File: src/rtl/fifo_rd_ctrl_if.sv
// Bundle between the FIFO read controller, its FIFO and the shared-memory arbiter.
// master: the controller side; slave: the FIFO/arbiter environment side.
interface fifo_rd_ctrl_if #(
    parameter int FIFO_PTR   = 4,
    parameter int FIFO_WIDTH = 32
);
    logic                  empty;
    logic [FIFO_PTR:0]     data_avail;
    logic [FIFO_WIDTH-1:0] read_data;
    logic                  read_en;
    logic                  gnt;
    logic                  flush;
    logic                  req;
    logic [FIFO_WIDTH-1:0] req_data;
    logic                  busy;
    logic [15:0]           xfer_cnt;

    modport master (
        input  empty, data_avail, read_data, gnt, flush,
        output read_en, req, req_data, busy, xfer_cnt
    );

    modport slave (
        output empty, data_avail, read_data, gnt, flush,
        input  read_en, req, req_data, busy, xfer_cnt
    );
endinterface

File: src/rtl/fifo_rd_ctrl.sv
// FIFO read controller: pops one word at a time, holds it and presents it to the
// shared-memory arbiter until granted; inserts a one-cycle gap after BURST_MAX
// consecutive grants so other requesters get a turn.
//
// state | meaning
// IDLE  | waiting for the FIFO to become non-empty
// POP   | read_en high for this single cycle
// LOAD  | FIFO word valid on read_data, captured into the hold register
// REQ   | req high with the held word until gnt
// GAP   | forced one-cycle release after a full burst
module fifo_rd_ctrl #(
    parameter int FIFO_PTR   = 4,
    parameter int FIFO_WIDTH = 32,
    parameter int BURST_MAX  = 4
) (
    input  logic             clk,
    input  logic             rst_n,
    fifo_rd_ctrl_if.master   bus
);

    typedef enum logic [2:0] {
        S_IDLE = 3'd0,
        S_POP  = 3'd1,
        S_LOAD = 3'd2,
        S_REQ  = 3'd3,
        S_GAP  = 3'd4
    } state_t;

    localparam logic [3:0] BURST_LIM = 4'(BURST_MAX);

    state_t                state_q, state_d;
    logic [FIFO_WIDTH-1:0] hold_data_q, hold_data_d;
    logic [15:0]           xfer_cnt_q, xfer_cnt_d;
    logic [3:0]            burst_cnt_q, burst_cnt_d;
    logic [3:0]            burst_inc;

    // Occupancy is status only; it never steers the controller.
    logic [FIFO_PTR:0]     unused_data_avail;
    assign unused_data_avail = bus.data_avail;

    // State and datapath registers; reset clears everything without a clock.
    always_ff @(posedge clk or negedge rst_n) begin
        if (!rst_n) begin
            state_q     <= S_IDLE;
            hold_data_q <= '0;
            xfer_cnt_q  <= '0;
            burst_cnt_q <= '0;
        end else begin
            state_q     <= state_d;
            hold_data_q <= hold_data_d;
            xfer_cnt_q  <= xfer_cnt_d;
            burst_cnt_q <= burst_cnt_d;
        end
    end

    // Next-state logic; flush outranks everything, including a same-cycle grant.
    always_comb begin
        state_d     = state_q;
        hold_data_d = hold_data_q;
        xfer_cnt_d  = xfer_cnt_q;
        burst_cnt_d = burst_cnt_q;
        burst_inc   = burst_cnt_q + 4'd1;

        if (bus.flush) begin
            state_d     = S_IDLE;
            burst_cnt_d = '0;
        end else begin
            case (state_q)
                S_IDLE: begin
                    if (!bus.empty) begin
                        state_d = S_POP;
                    end
                end
                S_POP: begin
                    state_d = S_LOAD;
                end
                S_LOAD: begin
                    hold_data_d = bus.read_data;
                    state_d     = S_REQ;
                end
                S_REQ: begin
                    if (bus.gnt) begin
                        xfer_cnt_d = xfer_cnt_q + 16'd1;
                        if (burst_inc == BURST_LIM) begin
                            burst_cnt_d = '0;
                            state_d     = S_GAP;
                        end else if (!bus.empty) begin
                            burst_cnt_d = burst_inc;
                            state_d     = S_POP;
                        end else begin
                            burst_cnt_d = '0;
                            state_d     = S_IDLE;
                        end
                    end
                end
                S_GAP: begin
                    state_d = S_IDLE;
                end
                default: begin
                    state_d = S_IDLE;
                end
            endcase
        end
    end

    // Outputs are decoded from registered state or driven straight from flops.
    assign bus.read_en  = (state_q == S_POP);
    assign bus.req      = (state_q == S_REQ);
    assign bus.busy     = (state_q != S_IDLE);
    assign bus.req_data = hold_data_q;
    assign bus.xfer_cnt = xfer_cnt_q;

endmodule

File: src/flat_wrapper.sv
// flat-port wrapper written by rule: the top's interface ports become plain ports
module fifo_rd_ctrl_flat 
#(
    parameter int FIFO_PTR   = 4,
    parameter int FIFO_WIDTH = 32,
    parameter int BURST_MAX  = 4
)
  (clk, rst_n, bus_empty, bus_data_avail, bus_read_data, bus_gnt, bus_flush, bus_read_en, bus_req, bus_req_data, bus_busy, bus_xfer_cnt);
  fifo_rd_ctrl_if #(.FIFO_PTR(FIFO_PTR), .FIFO_WIDTH(FIFO_WIDTH)) bus_i ();
  input  logic clk;
  input  logic rst_n;
  input wire logic [$bits(bus_i.empty)-1:0] bus_empty;
  input wire logic [$bits(bus_i.data_avail)-1:0] bus_data_avail;
  input wire logic [$bits(bus_i.read_data)-1:0] bus_read_data;
  input wire logic [$bits(bus_i.gnt)-1:0] bus_gnt;
  input wire logic [$bits(bus_i.flush)-1:0] bus_flush;
  output wire logic [$bits(bus_i.read_en)-1:0] bus_read_en;
  output wire logic [$bits(bus_i.req)-1:0] bus_req;
  output wire logic [$bits(bus_i.req_data)-1:0] bus_req_data;
  output wire logic [$bits(bus_i.busy)-1:0] bus_busy;
  output wire logic [$bits(bus_i.xfer_cnt)-1:0] bus_xfer_cnt;
  assign bus_i.empty = bus_empty;
  assign bus_i.data_avail = bus_data_avail;
  assign bus_i.read_data = bus_read_data;
  assign bus_i.gnt = bus_gnt;
  assign bus_i.flush = bus_flush;
  assign bus_read_en = bus_i.read_en;
  assign bus_req = bus_i.req;
  assign bus_req_data = bus_i.req_data;
  assign bus_busy = bus_i.busy;
  assign bus_xfer_cnt = bus_i.xfer_cnt;
  fifo_rd_ctrl #(.FIFO_PTR(FIFO_PTR), .FIFO_WIDTH(FIFO_WIDTH), .BURST_MAX(BURST_MAX)) u_core (.clk(clk), .rst_n(rst_n), .bus(bus_i));
endmodule
File: config.mk
export PLATFORM = asap7
export DESIGN_NAME = fifo_rd_ctrl_flat
export DESIGN_NICKNAME = d
export VERILOG_FILES = /design/src/rtl/fifo_rd_ctrl_if.sv /design/src/rtl/fifo_rd_ctrl.sv /design/src/flat_wrapper.sv
export SDC_FILE = /design/constraint.sdc
export NUM_CORES = 1
export LEC_CHECK = 0
export BUFFER_PORTS_ARGS = -buffer_cell BUFx2_ASAP7_75t_R
export CORE_MARGIN = 3
export CORE_UTILIZATION = 40
export CORNER = TC
export DETAILED_ROUTE_END_ITERATION = 8
export PLACE_DENSITY = 0.8
export SYNTH_ARGS = -nofsm -noshare
export SYNTH_HDL_FRONTEND = slang
export SYNTH_SLANG_ARGS = --single-unit
File: constraint.sdc
# times in ps, capacitances in fF
create_clock -name clk -period 236 [get_ports clk]
set_input_delay 47.2 -clock clk [delete_from_list [all_inputs] [get_ports clk]]
set_output_delay 47.2 -clock clk [all_outputs]
set_load 0.5 [all_outputs]
==> flow_metrics.py, run 1 <==
metrics = {
    "critical_path": {
        "worst_setup_path_end_kind": "primary output",
        "cp.arrival_ps": 227,
        "setup.worst_path.end": "bus_req",
        "start_kind": "flop",
        "rr_worst_depth": 4,
        "timing.rr.end": "u_core.bus.xfer_cnt[15]$_DFFE_PN0P_",
        "crit_type": "flop to primary output",
        "required_ps": 189,
        "r2r-start": "u_core.state_q[0]$_DFFE_PN0P_",
        "cp_max_fo": 4,
        "critPathLaunch": "u_core.state_q[0]$_DFFE_PN0P_",
        "worst-r2r-setup-slack_ps": -23,
    },
    "timing": {
        "max_slew_margin": 0.640,
        "finalSetupViolCount": 47,
        "rsz0062_at_grt": "yes",
        "fmax_mhz": 3640,
        "timing.final.hold_violations": 0,
        "layout_setup_ws_ps": -38.6,
        "fin_crit_ps": 275,
        "tightest_slew_ps": 115,
        "fin_skew_ps": 6.80,
        "report.final.slew_viol_count": 0,
        "finalCritPeriodShare": 1.16,
    },
    "clock_network": {
        "clock_sinks": 55,
        "tritoncts": "built",
        "htreeDepth": 2,
        "clk_latency_ps": 59,
        "numCtsBuffers": 5,
        "path_clk_slew_ps": 49,
        "cts_root_buf": "BUFx2",
        "cts_buffer_depth": 2,
    },
    "status": {
        "status": "finished, violations left",
        "violations": "negative setup slack",
    },
    "logic_synthesis": {
        "postSynthCellCount": 264,
        "syn-cell-area_sq_um": 38.3,
        "synthTopCellsByArea": "DFFASRHQNx1 (54%), AND2x2 (7.5%), AO21x1 (7.1%)",
        "ys_seq_area_frac": 0.545,
        "syn-mean-instance-area_sq_um": 0.145,
        "yosysWarningCount": 1,
        "synth_top_area_frac": 0.545,
        "synth_largest_area_cell": "DFFASRHQNx1",
        "ys_ff_latch": 55,
        "synth_cell_types": 23,
    },
    "placed_design": {
        "dpl-instance-area_sq_um": 50.4,
        "gp_congestion": 0.502,
        "dp_hpwl_um": 750,
        "io_buffers": 87,
        "dp_cells": 486,
    },
    "routing": {
        "drt_wl_total_um": 1080,
        "via_per_inst": 5.89,
        "dr_total_vias": 3209,
        "postRouteAntennaNets": 0,
        "drt-pass1-iter-count": 2,
        "drtIter0Drc": 80,
        "post_drt_wl_per_cell_um": 1.98,
        "drcViolationCount": 0,
    },
    "power_and_ir_drop": {
        "powerDensity_nw_per_um2": 18800,
        "power_leakage_nw": 44.0,
        "peakVddDrop_mv": 6.30,
    },
    "grt": {
        "track_usage": 0.0470,
        "grt_max_degree": 56,
        "grt_pass1_wl_um": 1500,
        "grt_pass1_vias": 2759,
        "overflow": 0,
    },
    "floorplanning": {
        "dieHeight_um": 15.8,
        "core_sq_um": 91.9,
        "chipWidth_um": 15.8,
        "rows": 35,
        "initial_core_util": 0.417,
        "dieArea_sq_um": 249,
        "ioPinCount": 93,
    },
    "finish": {
        "final_cell_area_sq_um": 57.1,
        "final_nets": 516,
        "drive_above_1_share": 0.486,
        "antenna_cells": 0,
        "fillers": 446,
        "fin_cells": 545,
        "syn2layout_area_growth_pct": 49.4,
    },
    "min_path": {
        "hold_path.class": "input pin to async pin",
    },
    "job": {
        "maxCapViolCount": 0,
    },
}
==> synth_stat cells <==
cell type and number:
NAND2x1 3, AND3x1 5, DFFASRHQNx1 55, OR2x2 6
XNOR2x2 6, AND4x1 2, INVx1 59, OR4x1 9
OAI21x1 4, AO32x1 1, TIEHIx1 1, AND2x2 33
AND5x1 2, OAI22x1 3, OA21x2 5, XNOR2x1 7
OA211x2 1, BUFx6f 1, OR3x1 11, BUFx2 10
AO21x1 31, NOR2x1 4, OR5x1 5
==> critical path, cell delays in order (launching register included) <==
cell and delay (ps):
DFFASRHQNx1 71, BUFx3 25, INVx2 9, BUFx6f 17, AND3x4 29, BUFx6f 16
==> metrics by stage <==
| step | utilization | setup WS [ps] | total power [W] | setup TNS, ps | hold slack (ps) |
|---|---|---|---|---|---|
| 4_1_cts | 0.585 | -36.9 | 0.00102 | -235 | 0.238 |
| 3_3_place_gp | 0.548 | -16.7 | 0.000862 | -130 | 63.8 |
| 3_5_place_dp | 0.548 | -23.3 | 0.000870 | -212 | 64.0 |
| 5_1_grt | 0.622 | -46.3 | 0.00112 | -856 | 7.29 |
| 2_1_floorplan | - | -22.1 | 0.000683 | -680 | 26.0 |
| 6_report | 0.622 | -38.6 | 0.00108 | -607 | 11.4 |
==> layout make-up <==
cell class	instances	area, sq um	share of cell area
tap	70	2.04	0.0357
clock inverter	1	0.0875	0.00153
tie	55	2.41	0.0421
sequential	55	20.8	0.365
multi-input combinational	139	15.1	0.264
clock buffer	7	0.642	0.0112
timing repair buffer	159	13.3	0.232
inverter	59	2.78	0.0487
==> timing repair <==
action                                  in CTS  in global routing
endpoints found under the setup margin      52                 59
pin swaps                                    5                 30
gates resized for setup                     23                 33
setup buffers                                4                 10
hold buffers                                19                 13
gates cloned                                 2                  4
hold endpoints to repair                    19                 22
==> cells in the final DEF, fill, tap and decap left out, drive strengths merged <==
master / count
AND3: 5
OR2: 6
AO32: 1
INV: 60
NAND2: 3
AND2: 33
OA21: 5
OAI22: 3
OR4: 10
TIEHI: 55
OA211: 1
AO21: 31
XNOR2: 13
NOR2: 4
AND4: 2
OR5: 5
AND5: 2
DFFASRHQN: 55
OAI21: 4
BUF: 166
OR3: 11
==> sequential cells by signal (all words and copies together), names as in the netlist <==
register and flops:
u_core.state_q 3, u_core.burst_cnt_q 4, u_core.bus.xfer_cnt 16, u_core.bus.req_data 32
==> per-layer routing <==
metal / wire length [um] / vias to the layer above / track usage / share of wire
M5: 61 / 0 / 0.0171 / 0.057
M3: 491 / 217 / 0.0849 / 0.46
M6: 0 / 0 / 0 / 0
M1: - / 1189 / - / -
M7: 0 / - / 0 / 0
M4: 148 / 49 / 0.0278 / 0.14
M2: 377 / 1754 / 0.102 / 0.35
==> report_power, final <==
part / internal (W) / switching [W] / total [W]
Combinational: 0.000327 / 0.000212 / 0.000539
Sequential: 0.000372 / 0.0000340 / 0.000406
Clock: 0.0000458 / 0.0000851 / 0.000131
Total: 0.000745 / 0.000331 / 0.00108
==> kinds of logic (layout without fill, tap and decap cells) <==
| logic type | after synthesis | count (layout) | share of synthesized area |
|---|---|---|---|
| AOI/OAI and AO/OA | 45 | 45 | 0.114 |
| xor gates and xnor gates | 13 | 13 | 0.0572 |
| buffers and inverters | 70 | 226 | 0.0903 |
| DFF | 55 | 55 | 0.545 |
| other | 1 | 55 | 0.00114 |
| and+or+nand+nor | 80 | 81 | 0.192 |
==> how the worst min path moves through the flow <==
stage,endpoint,slack (ps)
finish,u_core.bus.req_data[1]$_DFFE_PN0P_,11
global route,u_core.bus.req_data[1]$_DFFE_PN0P_,7
CTS,u_core.bus.req_data[12]$_DFFE_PN0P_,0.2
detailed placement,u_core.burst_cnt_q[3]$_DFFE_PN0P_,64
global placement,u_core.burst_cnt_q[3]$_DFFE_PN0P_,64
floorplan,u_core.burst_cnt_q[0]$_DFFE_PN0P_,26
Note: power is estimated with default switching activity, not from simulation.
==> inputs of run 2 (changes only) <==
--- a/config.mk
+++ b/config.mk
@@ -9,8 +9,10 @@
 export CORE_MARGIN = 3
 export CORE_UTILIZATION = 40
 export CORNER = TC
+export CTS_BUF_LIST = BUFx8_ASAP7_75t_R BUFx16f_ASAP7_75t_R
 export DETAILED_ROUTE_END_ITERATION = 8
 export PLACE_DENSITY = 0.8
+export RECOVER_POWER = 25
 export SYNTH_ARGS = -nofsm -noshare
 export SYNTH_HDL_FRONTEND = slang
 export SYNTH_SLANG_ARGS = --single-unit
==> constraint.sdc (replaced) <==
# times in ps, capacitances in fF
create_clock -name clk -period 225 [get_ports clk]
set_input_delay 45 -clock clk [delete_from_list [all_inputs] [get_ports clk]]
set_output_delay 45 -clock clk [all_outputs]
set_load 0.5 [all_outputs]
==> flow_metrics.py, run 2 (synthesis results as in run 1) <==
metrics = {
    "status": {
        "status": "finished, violations left",
        "violations": "negative setup slack",
    },
    "timing": {
        "max_slew_margin": 0.244,
        "fin_skew_ps": 3.37,
        "tightest_slew_ps": 242,
        "fin_crit_ps": 268,
        "finalSetupViolCount": 50,
        "timing.final.hold_violations": 0,
        "hold_ws_ps": 11.8,
        "fmax_mhz": 3730,
        "rsz0062_at_grt": "yes",
        "finalCritPeriodShare": 1.19,
        "report.final.slew_viol_count": 0,
        "layout_setup_ws_ps": -43.1,
    },
    "job": {
        "maxCapViolCount": 0,
    },
    "power_and_ir_drop": {
        "switchingPower_w": 0.000354,
        "pwr-share-comb": 0.497,
        "swShare": 0.290,
        "p_total_w": 0.00122,
        "p_int_w": 0.000864,
        "pwr-share-clk": 0.151,
        "power_leakage_nw": 45.7,
        "powerDensity_nw_per_um2": 21400,
        "peakVddDrop_mv": 6.72,
        "p_seq_frac": 0.352,
    },
    "critical_path": {
        "worst-r2r-setup-slack_ps": -28,
        "cp_max_fo": 2,
        "critPathLaunch": "u_core.state_q[0]$_DFFE_PN0P_",
        "cp.depth": 6,
        "crit_slowest_cell": "DFFASRHQNx1",
        "start_kind": "flop",
        "worst_setup_path_end_kind": "primary output",
        "crit_type": "flop to primary output",
        "critPathBufInv": 5,
        "cp.arrival_ps": 223,
        "r2r-start": "u_core.state_q[0]$_DFFE_PN0P_",
        "worstPathCellList": "BUFx3, INVx2, BUFx6f, AND3x4, BUFx3, BUFx6f",
        "timing.rr.end": "u_core.bus.req_data[14]$_DFFE_PN0P_",
        "required_ps": 180,
        "critPathTopFamily": "buffers and inverters",
        "setup.worst_path.end": "bus_req",
        "crit_path_max_incr_delay_ps": 62,
        "rr_worst_depth": 8,
    },
    "floorplanning": {
        "rows": 35,
        "chipWidth_um": 15.8,
        "dieArea_sq_um": 249,
        "core_sq_um": 91.9,
        "initial_core_util": 0.417,
        "ioPinCount": 93,
        "dieHeight_um": 15.8,
    },
    "placed_design": {
        "gp_congestion": 0.511,
        "pre_cts_ws_ps": -29.4,
        "io_buffers": 87,
        "dp_hpwl_um": 753,
    },
    "finish": {
        "fillers": 462,
        "final_cell_mix": "BUFx2 (85), DFFASRHQNx1 (55), TIEHIx1 (55)",
        "syn2layout_area_growth_pct": 48.5,
        "seq_area_sq_um": 20.8,
        "drive_above_1_share": 0.450,
        "final_nets": 488,
        "antenna_cells": 0,
        "largest_reg_flops": 32,
        "multi_input_area_sq_um": 15.9,
        "layout_commonest_cell": "BUFx2",
    },
    "grt": {
        "grt_pass1_vias": 2780,
        "track_usage": 0.0488,
        "grt_max_degree": 56,
        "overflow": 0,
        "grt_pass1_wl_um": 1530,
    },
    "routing": {
        "postRouteAntennaNets": 0,
        "drt_wl_total_um": 1040,
        "dr_total_vias": 3017,
        "post_drt_wl_per_cell_um": 2.01,
        "drtIter0Drc": 35,
        "drt-pass1-iter-count": 3,
        "drcViolationCount": 0,
        "via_per_inst": 5.84,
    },
    "clock_network": {
        "cts_buffer_depth": 2,
        "tritoncts": "built",
        "clk_latency_ps": 50,
        "clock_sinks": 55,
        "numCtsBuffers": 5,
        "path_clk_slew_ps": 21,
        "htreeDepth": 2,
        "postCtsHoldBufs": 0,
        "cts_root_buf": "BUFx8",
    },
    "min_path": {
        "hold_path.class": "input pin to flop",
    },
}
## run 2: through the flow
step,cell area (sq um),std cells,utilization,setup TNS (ps)
after floorplan,40.7,318,-,-1191
after global placement,50.6,488,0.551,-512
after detailed placement,50.6,488,0.551,-640
after CTS,55.3,511,0.602,-994
after global routing,56.8,517,0.619,-1368
final,56.8,517,0.619,-1102
## run 2: power by group through the flow
stage	Sequential (W)	Combinational (W)	Clock [W]
after global routing	0.000433	0.000641	0.000197
after CTS	0.000429	0.000569	0.000189
final	0.000429	0.000605	0.000184
after floorplan	0.000436	0.000281	0
after global placement	0.000433	0.000476	0
after detailed placement	0.000435	0.000484	0
## run 2: what timing repair did
item	in CTS	in global routing
setup buffers	9	5
pin swaps	31	22
gates resized for setup	46	25
cloned	6	1
setup endpoints to repair	51	59
## run 2: routing by layer
metal / track usage / wire (um)
M5: 0.0200 / 72
M3: 0.0872 / 442
M4: 0.0309 / 174
M2: 0.103 / 347
M6: 0 / 0
M7: 0 / 0
## run 2: cell type report
type                    count  share of cell area
multi-input cells         139               0.280
tie cells                  55              0.0423
flip-flops and latches     55               0.367
clock inverters             2             0.00231
clock buffers               6              0.0185
well taps                  70              0.0359
repair buffers            131               0.207
inverters                  59              0.0475
## run 2: how the worst min path moves through the flow
stage | from | to | slack [ps] | depth (start not counted)
floorplan | rst_n | u_core.burst_cnt_q[0]$_DFFE_PN0P_ | 24 | 0
global placement | u_core.burst_cnt_q[3]$_DFFE_PN0P_ | u_core.burst_cnt_q[3]$_DFFE_PN0P_ | 64 | 1
detailed placement | u_core.burst_cnt_q[3]$_DFFE_PN0P_ | u_core.burst_cnt_q[3]$_DFFE_PN0P_ | 65 | 1
CTS | bus_read_data[22] | u_core.bus.req_data[22]$_DFFE_PN0P_ | 13 | 2
global route | bus_read_data[22] | u_core.bus.req_data[22]$_DFFE_PN0P_ | 11 | 2
finish | bus_read_data[22] | u_core.bus.req_data[22]$_DFFE_PN0P_ | 12 | 2
## run 2: worst register-to-register path: cells and delay by family (launching register included)
kind / cells / stage delay (ps)
buffers and inverters: 6 / 111
DFF: 1 / 61
and+or+nand+nor: 1 / 42
AOI/OAI and AO/OA: 1 / 22
